==> config.mk <==
export PLATFORM = asap7
export DESIGN_NAME = pcie_rx_merge_logic
export DESIGN_NICKNAME = d
export VERILOG_FILES = /design/src/rtl/pcie_rx_merge_logic.sv
export SDC_FILE = /design/constraint.sdc
export NUM_CORES = 1
export LEC_CHECK = 0
export ABC_CLOCK_PERIOD_IN_PS = 250
export BUFFER_PORTS_ARGS = -buffer_cell BUFx2_ASAP7_75t_R
export CAP_MARGIN = 20
export CORE_MARGIN = 1.2
export CORE_UTILIZATION = 30
export CORNER = BC
export DETAILED_ROUTE_END_ITERATION = 8
export PLACE_DENSITY_LB_ADDON = 0.08
export SETUP_SLACK_MARGIN = 30.0
export SLEW_MARGIN = 20
export SYNTH_ARGS = -nofsm -noshare
export SYNTH_HDL_FRONTEND = slang
export SYNTH_SLANG_ARGS = --single-unit
==> constraint.sdc <==
# times in ps, capacitances in fF
create_clock -name clk -period 250 [get_ports clk]
set_input_delay 37.5 -clock clk [delete_from_list [all_inputs] [get_ports clk]]
set_output_delay 37.5 -clock clk [all_outputs]
set_load 0.5 [all_outputs]
==> src/rtl/pcie_rx_merge_logic.sv <==
`default_nettype none
// ============================================================================
// Module      : pcie_rx_merge_logic
// Description : Drains the D0/D1 destination FIFOs with round-robin pops and
//               merges their words into one ordered stream through an internal
//               output FIFO with a configurable almost-full margin.
// Revision    : 1.0 - initial release
// ============================================================================
module pcie_rx_merge_logic #(
    parameter int DATA_WIDTH = 6,
    parameter int DEPTH      = 8,
    parameter int ADDR_WIDTH = 3
) (
    input  logic                  clk,
    input  logic                  reset,
    input  logic                  init,
    input  logic [3:0]            umbral_out,
    input  logic [DATA_WIDTH-1:0] data_in_D0,
    input  logic                  empty_fifo_D0,
    output logic                  D0_pop,
    input  logic [DATA_WIDTH-1:0] data_in_D1,
    input  logic                  empty_fifo_D1,
    output logic                  D1_pop,
    output logic [DATA_WIDTH-1:0] data_out,
    output logic                  valid_out,
    input  logic                  rd_ready,
    output logic                  error_out,
    output logic                  active_out,
    output logic                  idle_out
);

    // Wide enough to hold count + pending + umbral without overflow
    localparam int c_sum_w = ADDR_WIDTH + 4;
    localparam int c_cnt_w = ADDR_WIDTH + 1;
    localparam logic [c_sum_w-1:0] c_depth_s = c_sum_w'(DEPTH);
    localparam logic [c_cnt_w-1:0] c_depth_c = c_cnt_w'(DEPTH);

    typedef enum logic [2:0] {
        ST_RESET  = 3'd0,
        ST_INIT   = 3'd1,
        ST_IDLE   = 3'd2,
        ST_ACTIVE = 3'd3,
        ST_ERROR  = 3'd4
    } state_t;

    state_t                  r_state;
    logic [3:0]              r_umbral;
    logic [DATA_WIDTH-1:0]   r_mem [DEPTH];
    logic [ADDR_WIDTH-1:0]   r_wr_ptr;
    logic [ADDR_WIDTH-1:0]   r_rd_ptr;
    logic [c_cnt_w-1:0]      r_count;
    logic                    r_pend;      // a pop was issued last cycle
    logic                    r_pend_src;  // 1: that pop went to D1
    logic                    r_last;      // last served FIFO, 1 = D1

    logic [c_sum_w-1:0]      w_fill;
    logic                    w_pop_ok;
    logic                    w_want0;
    logic                    w_want1;
    logic                    w_full;
    logic                    w_wr;
    logic                    w_ovf;
    logic                    w_rd;
    logic [DATA_WIDTH-1:0]   w_cap_data;

    // Headroom includes the word already in flight so the margin is never overrun
    assign w_fill   = c_sum_w'(r_count) + c_sum_w'(r_pend) + c_sum_w'(r_umbral);
    assign w_pop_ok = ((r_state == ST_IDLE) || (r_state == ST_ACTIVE)) && (w_fill < c_depth_s);

    // Round-robin: on a tie the FIFO not served last wins
    assign w_want0 = !empty_fifo_D0 && (empty_fifo_D1 || r_last);
    assign w_want1 = !empty_fifo_D1 && (empty_fifo_D0 || !r_last);
    assign D0_pop  = w_pop_ok && w_want0;
    assign D1_pop  = w_pop_ok && w_want1;

    assign w_full     = (r_count == c_depth_c);
    assign w_wr       = r_pend && !w_full;
    assign w_ovf      = r_pend && w_full;
    assign w_cap_data = r_pend_src ? data_in_D1 : data_in_D0;

    assign valid_out = (r_count != '0);
    assign data_out  = r_mem[r_rd_ptr];
    assign w_rd      = valid_out && rd_ready;

    assign error_out  = (r_state == ST_ERROR);
    assign active_out = (r_state == ST_ACTIVE);
    assign idle_out   = (r_state == ST_IDLE);

    // Capture popped words, track in-flight pop and drain to the consumer
    always_ff @(posedge clk) begin
        if (reset) begin
            r_wr_ptr   <= '0;
            r_rd_ptr   <= '0;
            r_count    <= '0;
            r_pend     <= 1'b0;
            r_pend_src <= 1'b0;
            r_last     <= 1'b1;
            for (int i = 0; i < DEPTH; i++) begin
                r_mem[i] <= '0;
            end
        end else begin
            r_pend     <= D0_pop || D1_pop;
            r_pend_src <= D1_pop;
            if (D0_pop) begin
                r_last <= 1'b0;
            end else if (D1_pop) begin
                r_last <= 1'b1;
            end
            if (w_wr) begin
                r_mem[r_wr_ptr] <= w_cap_data;
                r_wr_ptr        <= r_wr_ptr + ADDR_WIDTH'(1);
            end
            if (w_rd) begin
                r_rd_ptr <= r_rd_ptr + ADDR_WIDTH'(1);
            end
            case ({w_wr, w_rd})
                2'b10:   r_count <= r_count + c_cnt_w'(1);
                2'b01:   r_count <= r_count - c_cnt_w'(1);
                default: r_count <= r_count;
            endcase
        end
    end

    // Control state machine; a dropped word forces the sticky error state
    always_ff @(posedge clk) begin
        if (reset) begin
            r_state  <= ST_RESET;
            r_umbral <= '0;
        end else begin
            case (r_state)
                ST_RESET: r_state <= ST_INIT;
                ST_INIT: begin
                    r_umbral <= umbral_out;
                    if (!init) begin
                        if ((r_umbral == 4'd0) || (c_sum_w'(r_umbral) >= c_depth_s)) begin
                            r_state <= ST_ERROR;
                        end else begin
                            r_state <= ST_IDLE;
                        end
                    end
                end
                ST_IDLE: begin
                    if (init) begin
                        r_state <= ST_INIT;
                    end else if (!empty_fifo_D0 || !empty_fifo_D1) begin
                        r_state <= ST_ACTIVE;
                    end
                end
                ST_ACTIVE: begin
                    if (init) begin
                        r_state <= ST_INIT;
                    end else if (empty_fifo_D0 && empty_fifo_D1 && !r_pend && (r_count == '0)) begin
                        r_state <= ST_IDLE;
                    end
                end
                ST_ERROR: r_state <= ST_ERROR;
                default:  r_state <= ST_RESET;
            endcase
            if (w_ovf) begin
                r_state <= ST_ERROR;
            end
        end
    end

endmodule
`default_nettype wire
==> reports/metrics.cfg, run 1 <==
[die]
dieHeight_um=15.6
die_area_um2=244
ios=34
start_util_pct=30.7
core_um2=171
fp.dieW_um=15.6
fp-row-count=48

[clocking]
path_clk_slew_ps=19
root_buffer=BUFx4
clk-insertion-delay-late_ps=48
cts_buffers=9
cts.sinks=71
ctsHoldBuffers=0
h-tree-depth=3
cts.path.max_buffers=2
cts_tree=built

[critical_path]
slowest_stage=DFFHQNx1
worstSetupPathType=register to output port
cp.required_ps=213
cp-start-kind=register
crit_chain=OA22x2 -> AO222x2 -> AND5x2 -> OA211x2 -> BUFx3
critPathCaptureType=output port
r2r_cells=6
r2r-start=r_count[1]$_SDFFE_PP0P_
rrSetupSlack_ps=59
slowest_delay_ps=43
crit_fanout=4
startpoint=r_umbral[0]$_SDFFE_PP0P_
arrival_ps=207
r2r-end=r_mem[2][5]$_SDFFCE_PN0P_

[yosys]
ys_types=34
asyncSetResetFlopFracSynth_pct=0
synth_top_area_cell=DFFHQNx1
ys_top_cells_by_area=DFFHQNx1 39%, AO32x1 10%, AND2x2 6.2%
synth_flop_cell=DFFHQNx1
synthTopCellsByCount=71 x DFFHQNx1, 57 x INVx1, 45 x AO32x1, 37 x AND2x2
synth.most_common_cell=DFFHQNx1
syn_nets=437
syn_area_um2=52.4
postSynthAreaPerCell_um2=0.126
synth_warnings=1
synth-seq-area-share_pct=39.5
yosysTopAreaCellShare_pct=39.5
ys_ff_latch=71
netlist_instances=415

[global_routing]
grt_pass1_vias=3595
grt.overflow.total=0
grt_use_total_pct=6.40
grt_max_degree=48
grt_pass1_wl_um=1930

[min_path]
min_to=r_state[1]$_SDFFE_PP0P_
min_path_cells=3
hold_start=init
hold_path_class=input port to register

[timing]
fin_crit_ps=244
tightest_slew_ps=62.4
maxSlewViolCount=0
final.setup.tns_ps=0
slew-limit-headroom_pct=80.5
fmax_ghz=4.10
setup_viol=0
post-route-period-util_pct=97.6
rsz0062_at_grt=true
finalHoldViolations=0
skew_ps=2.98

[finish]
syn2layout_area_growth_pct=14.4
fillCellCount=848
antennaDiodeCount=0
stdcell_count=553
finalNetCount=474
stdcell_area_um2=60.0
drive_gt1_share_pct=36.3

[place]
dp_cells=527
io_buffer_count=33
place_hpwl_um=924
place_area_um2=56.2
gp_congestion=0.570

[power]
power.density_mw_per_mm2=20300
vdd_drop_max_v=0.00459
p_leak_nw=40.8

[routing]
dr_total_vias=3953
drcViolationCount=0
wl_um=1270
wl_per_cell_um=2.29
ant_nets=0
dr.pass1.iters=2
drt_iter0_markers=110
via_per_inst=7.15
m4_length_um=69
wirelength_m2_um=523
wl_m3_um=635
dr.max_layer_used=M5

[run_status]
outcome=finished, final reports clean

[job]
maxCapViolations=0

## per-stage QoR
stage | total power, W | utilization [%] | hold WS (ps) | setup slack (ps)
after floorplan | 0.000776 | - | 42.5 | 60.1
after global placement | 0.000821 | 32.9 | 46.3 | 48.2
after detailed placement | 0.000821 | 32.9 | 46.1 | 47.7
after CTS | 0.00120 | 35.0 | 3.72 | 2.93
after global routing | 0.00126 | 35.1 | 3.52 | -2.24
final | 0.00122 | 35.1 | 6.43 | 5.92
## timing repair
action	4_1_cts	5_1_grt
gates resized for setup	17	5
endpoints found under the setup margin	8	9
pin swaps	18	7
cloned	2	0
setup buffers	6	2
## sequential cells by signal (all words and copies together) (netlist names), named ones only
register    flops
r_mem          48
r_count         4
r_umbral        4
r_rd_ptr        3
r_state         3
r_wr_ptr        3
r_last          1
r_pend          1
r_pend_src      1
## critical path, delay by kind of cell (launching register included)
kind / cells / cell delay [ps]
AOI/OAI and AO/OA: 3 / 79
buffers and inverters: 1 / 13
DFF: 1 / 43
and+or+nand+nor: 1 / 23
## worst max-delay path by stage
stage	end	slack, ps	cells after the start
2_1_floorplan	D0_pop	60	5
3_3_place_gp	D0_pop	48	5
3_5_place_dp	data_out[3]	48	6
4_1_cts	D0_pop	3	5
5_1_grt	D0_pop	-2	5
6_report	D0_pop	6	5
## area by class of cell
cell class	instances	area, um^2	share of cell area (%)
clock inverter	5	0.744	1.24
tap	96	2.80	4.66
inverter	57	2.51	4.18
multi-input combinational	260	27.1	45.1
sequential	71	20.7	34.5
timing repair buffer	53	4.59	7.65
clock buffer	11	1.59	2.65
## cell usage in the layout, fill, tap and decap left out, types with 11 or more instances in the layout
cell type,n
OR4x1,11
AND3x1,11
AND2x2,37
AO32x1,45
BUFx3,20
BUFx2,27
DFFHQNx1,70
NAND2x1,25
INVx1,56
OA211x2,26
NOR2x1,22
AO21x1,25
OR3x1,13
## kinds of logic (layout without fill, tap and decap cells)
kind of cell,count (synthesis),in the layout,synth area share (%)
AO/OA/AOI/OAI,122,122,26.3
AND/OR/NAND/NOR,135,135,23.9
flip-flops,71,71,39.5
XOR/XNOR,3,3,0.917
buffers and inverters,84,126,9.40
## layer usage
layer  vias up  GRT usage, %
M5           0          1.74
M7           -             0
M2        2191          13.8
M6           0             0
M3         175          13.4
M4          30          2.05
M1        1557             -
## power breakdown
part	switching, W	internal, W	total [W]
Clock	0.000185	0.000183	0.000368
Combinational	0.000162	0.000199	0.000362
Sequential	0.0000232	0.000466	0.000489
No activity file was read; power rests on OpenSTA's default activity.
==> run 2, diff against run 1 <==
--- a/config.mk
+++ b/config.mk
@@ -5,7 +5,7 @@
 export SDC_FILE = /design/constraint.sdc
 export NUM_CORES = 1
 export LEC_CHECK = 0
-export ABC_CLOCK_PERIOD_IN_PS = 250
+export ABC_CLOCK_PERIOD_IN_PS = 300
 export BUFFER_PORTS_ARGS = -buffer_cell BUFx2_ASAP7_75t_R
 export CAP_MARGIN = 20
 export CORE_MARGIN = 1.2
==> constraint.sdc (replaced) <==
# times in ps, capacitances in fF
create_clock -name clk -period 300 [get_ports clk]
set_input_delay 45 -clock clk [delete_from_list [all_inputs] [get_ports clk]]
set_output_delay 45 -clock clk [all_outputs]
set_load 0.5 [all_outputs]
==> reports/metrics.cfg, run 2 (same netlist as run 1, synthesis figures left out) <==
[run_status]
outcome=finished, final reports clean

[critical_path]
slowest_delay_ps=55
arrival_ps=222
crit_chain=AO21x1 -> AO222x2 -> AND5x2 -> OA211x2 -> BUFx2
critPathCaptureType=output port
path_buf_inv=1
crit_fanout=7
cp-start-kind=register
path_delay_family=compound AO/OA/AOI/OAI gates
slowest_stage=DFFHQNx2
worstSetupPathType=register to output port
cp.required_ps=255

[job]
maxCapViolations=0

[routing]
dr_total_vias=3819
drt_iter0_markers=141
via_per_inst=7.07
wl_um=1210
drcViolationCount=0
ant_nets=0
dr.pass1.iters=4
wl_per_cell_um=2.24

[power]
p_total_w=0.00101
p_seq_share_pct=41.2
p_int_w=0.000723
p_leak_nw=39.0
p_switching_w=0.000286
switching_share_pct=28.3
pwr-share-comb_pct=25.9
clkPwrFrac_pct=32.9
vdd_drop_max_v=0.00419
power.density_mw_per_mm2=17200

[die]
dieHeight_um=15.6
start_util_pct=30.7
ios=34
fp-row-count=48
core_um2=171
die_area_um2=244
fp.dieW_um=15.6

[finish]
largest-register=r_mem
multi_input_area_um2=27.0
regArea_um2=20.8
fillCellCount=857
drive_gt1_share_pct=34.7
reg_top3=r_mem: 48 flops, r_count: 4 flops, r_umbral: 4 flops
largest_reg_flops=48
antennaDiodeCount=0
syn2layout_area_growth_pct=11.8
finalNetCount=462
final_cell_mix=67 x DFFHQNx1, 56 x INVx1, 45 x AO32x1
layout_commonest_cell=DFFHQNx1

[timing]
fin_ws_ps=32.7
hold-worst-slack_ps=14.8
slew-limit-headroom_pct=76.3
skew_ps=3.01
tightest_slew_ps=75.7
post-route-period-util_pct=89.1
final.setup.tns_ps=0
rsz0062_at_grt=true
finalHoldViolations=0
fmax_ghz=3.74
setup_viol=0
maxSlewViolCount=0
fin_crit_ps=267

[global_routing]
grt_pass1_wl_um=1850
m3_usage_pct=12.7
globalRoute.busiestLayer=M2
grt_use_m4_pct=1.48
grt_pass1_vias=3553
grt_max_degree=57
grt.overflow.total=0
use_m2_pct=13.0
grt_use_total_pct=6.07

[clocking]
path_clk_slew_ps=18
cts.sinks=71
cts_tree=built
root_buffer=BUFx4
cts.path.max_buffers=2
clk-insertion-delay-late_ps=47
h-tree-depth=3
cts_buffers=9

[min_path]
hold_path_class=input port to register

[place]
place_hpwl_um=865
io_buffer_count=33
gp_congestion=0.544
place_ws_ps=70.5

==> run 2: cell type report <==
| cell class | count | share of cell area, % |
|---|---|---|
| Timing Repair Buffer | 41 | 5.55 |
| Sequential cell | 71 | 35.4 |
| Inverter | 57 | 4.28 |
| Multi-Input combinational cell | 260 | 46.0 |
| Tap cell | 96 | 4.77 |
| Clock inverter | 2 | 0.298 |
| Clock buffer | 13 | 3.66 |
==> run 2: power by group through the flow <==
stage	logic (W)	clock network [W]	registers, W
4_1_cts	0.000252	0.000337	0.000414
3_3_place_gp	0.000245	0	0.000433
6_report	0.000261	0.000332	0.000416
2_1_floorplan	0.000231	0	0.000415
3_5_place_dp	0.000244	0	0.000432
5_1_grt	0.000276	0.000346	0.000418
==> run 2: metrics by stage <==
step / cell area [um^2] / utilization [%] / cells
after global routing: 58.6 / 34.3 / 540
after global placement: 55.7 / 32.6 / 522
after CTS: 58.2 / 34.1 / 538
final: 58.6 / 34.3 / 540
after floorplan: 52.4 / - / 415
after detailed placement: 55.7 / 32.6 / 522
==> run 2: what timing repair did <==
action,4_1_cts,5_1_grt
endpoints found under the hold margin,0,0
gates cloned,0,0
setup buffers,1,2
hold buffers,0,0
gates resized for setup,2,8
setup endpoints to repair,8,7
==> run 2: path summary, 6_finish.rpt <==
check | start | slack, ps | cells after the start | end
min | init | 15 | 3 | r_state[1]$_SDFFE_PP0P_
min reg2reg | r_mem[3][0]$_SDFFCE_PN0P_ | 46 | 2 | r_mem[3][0]$_SDFFCE_PN0P_
max | r_pend$_SDFF_PP0_ | 33 | 5 | D0_pop
max reg2reg | r_count[0]$_SDFFE_PP0P_ | 105 | 5 | r_mem[0][0]$_SDFFCE_PN0P_
==> run 2: worst reg2reg max path, delay by kind of cell (launching register included) <==
family,cells,stage delay [ps]
flip-flops,1,47
AND/OR/NAND/NOR,2,51
AO/OA/AOI/OAI,2,66
buffers and inverters,1,23
==> run 2: layer usage <==
| metal | wire, um | vias up | share of wire, % |
|---|---|---|---|
| M1 | - | 1532 | - |
| M2 | 488 | 2066 | 40 |
| M3 | 607 | 188 | 50 |
| M4 | 73 | 33 | 6.0 |
| M5 | 39 | 0 | 3.2 |
| M6 | 0 | 0 | 0 |
| M7 | 0 | - | 0 |
==> run 3, diff against run 2 <==
--- a/config.mk
+++ b/config.mk
@@ -5,7 +5,7 @@
 export SDC_FILE = /design/constraint.sdc
 export NUM_CORES = 1
 export LEC_CHECK = 0
-export ABC_CLOCK_PERIOD_IN_PS = 300
+export ABC_CLOCK_PERIOD_IN_PS = 225
 export BUFFER_PORTS_ARGS = -buffer_cell BUFx2_ASAP7_75t_R
 export CAP_MARGIN = 20
 export CORE_MARGIN = 1.2
==> constraint.sdc (replaced) <==
# times in ps, capacitances in fF
create_clock -name clk -period 225 [get_ports clk]
set_input_delay 33.75 -clock clk [delete_from_list [all_inputs] [get_ports clk]]
set_output_delay 33.75 -clock clk [all_outputs]
set_load 0.5 [all_outputs]
==> reports/metrics.cfg, run 3 (same netlist as run 1, synthesis figures left out) <==
[timing]
slew-limit-headroom_pct=68.9
fmax_ghz=4.18
fin_crit_ps=239
fin_ws_ps=-14.1
rsz0062_at_grt=true
post-route-period-util_pct=106
hold-worst-slack_ps=3.77
maxSlewViolCount=0
setup_viol=8
finalHoldViolations=0
skew_ps=3.08
tightest_slew_ps=99.5

[place]
gp_congestion=0.533
place_ws_ps=28.7
io_buffer_count=33
place_area_um2=56.2
place_hpwl_um=898

[run_status]
violations=setup timing
outcome=complete, but fails checks

[clocking]
h-tree-depth=3
cts.path.max_buffers=2
path_clk_slew_ps=19
clk-insertion-delay-late_ps=48
root_buffer=BUFx4
cts_tree=built
cts_buffers=9
cts.sinks=71

[finish]
drive_gt1_share_pct=39.7
multi_input_area_um2=27.7
largest_reg_flops=48
largest-register=r_mem
finalNetCount=488
syn2layout_area_growth_pct=17.9
layout_commonest_cell=DFFHQNx1
reg_top3=r_mem: 48 flops, r_count: 4 flops, r_umbral: 4 flops
fillCellCount=817
final_cell_mix=68 x DFFHQNx1, 53 x INVx1, 45 x AO32x1
antennaDiodeCount=0
final_core_util_pct=36.2
regArea_um2=20.7
stdcell_area_um2=61.8

[power]
clkPwrFrac_pct=29.3
power.density_mw_per_mm2=23700
p_total_w=0.00147
p_int_w=0.00103
vdd_drop_max_v=0.00522
pwr-share-comb_pct=33.9
p_leak_nw=43.5
switching_share_pct=29.5
p_seq_share_pct=36.8
p_switching_w=0.000432

[die]
fp-row-count=48
dieHeight_um=15.6
core_um2=171
die_area_um2=244
fp.dieW_um=15.6
ios=34
start_util_pct=30.7

[routing]
via_per_inst=7.04
ant_nets=0
wl_per_cell_um=2.31
drt_iter0_markers=150
drcViolationCount=0
wl_um=1310
dr_total_vias=3991
dr.pass1.iters=4

[critical_path]
path_buf_inv=1
critPathCaptureType=output port
rrSetupSlack_ps=33
worstSetupPathType=register to output port
cp.required_ps=191
crit_chain=OA22x2 -> AO222x2 -> AND5x2 -> OA211x2 -> BUFx3
crit_fanout=4
cp-start-kind=register
slowest_delay_ps=44
path_delay_family=compound AO/OA/AOI/OAI gates
slowest_stage=DFFHQNx1
arrival_ps=205

[global_routing]
grt_pass1_wl_um=1890
grt_max_degree=32
grt.overflow.total=0
grt_pass1_vias=3553
grt_use_total_pct=6.24

[min_path]
hold_path_class=input port to register

[job]
maxCapViolations=0

run 3: cell types whose count changed in the layout (fill, tap and decap cells not counted), sizes merged:
cell,change
AND3,+2
AO31,+1
BUF,+22
INV,+2
run 3: area by class of cell:
| class | count | area share [%] |
|---|---|---|
| clock buffers | 12 | 3.02 |
| clock inverters | 4 | 0.613 |
| inverters | 57 | 4.15 |
| multi-input cells | 263 | 44.8 |
| flip-flops and latches | 71 | 33.6 |
| well taps | 96 | 4.53 |
| repair buffers | 64 | 9.36 |
run 3: worst paths after layout:
kind / startpoint / to / depth (start not counted)
hold reg to reg: r_mem[3][0]$_SDFFCE_PN0P_ / r_mem[3][0]$_SDFFCE_PN0P_ / 2
setup / recovery: r_count[0]$_SDFFE_PP0P_ / D0_pop / 5
hold / removal: umbral_out[2] / r_umbral[2]$_SDFFE_PP0P_ / 2
setup reg to reg: r_count[0]$_SDFFE_PP0P_ / r_mem[0][5]$_SDFFCE_PN0P_ / 7
run 3: timing repair:
item	in CTS	in global routing
setup buffers	8	10
pin swaps	11	8
endpoints found under the hold margin	0	1
endpoints found under the setup margin	10	62
hold buffers	0	1
gates resized for setup	20	12
gates cloned	1	3
run 3: through the flow:
| step | setup TNS, ps | std cells |
|---|---|---|
| after floorplan | 0 | 415 |
| after global placement | 0 | 528 |
| after detailed placement | 0 | 528 |
| after CTS | -108 | 553 |
| after global routing | -142 | 567 |
| final | -88.4 | 567 |
run 3: power by group through the flow:
stage,logic [W],registers (W),clock network [W]
after CTS,0.000420,0.000542,0.000437
after global routing,0.000519,0.000541,0.000450
after global placement,0.000353,0.000561,0
final,0.000498,0.000540,0.000429
after floorplan,0.000308,0.000554,0
after detailed placement,0.000351,0.000561,0
run 3: routing by layer:
metal	vias to the layer above	wire length (um)	track usage, %
M1	1592	-	-
M2	2193	547	13.9
M3	172	645	12.6
M4	34	80	1.88
M5	0	34	1.95
M6	0	0	0
M7	-	0	0
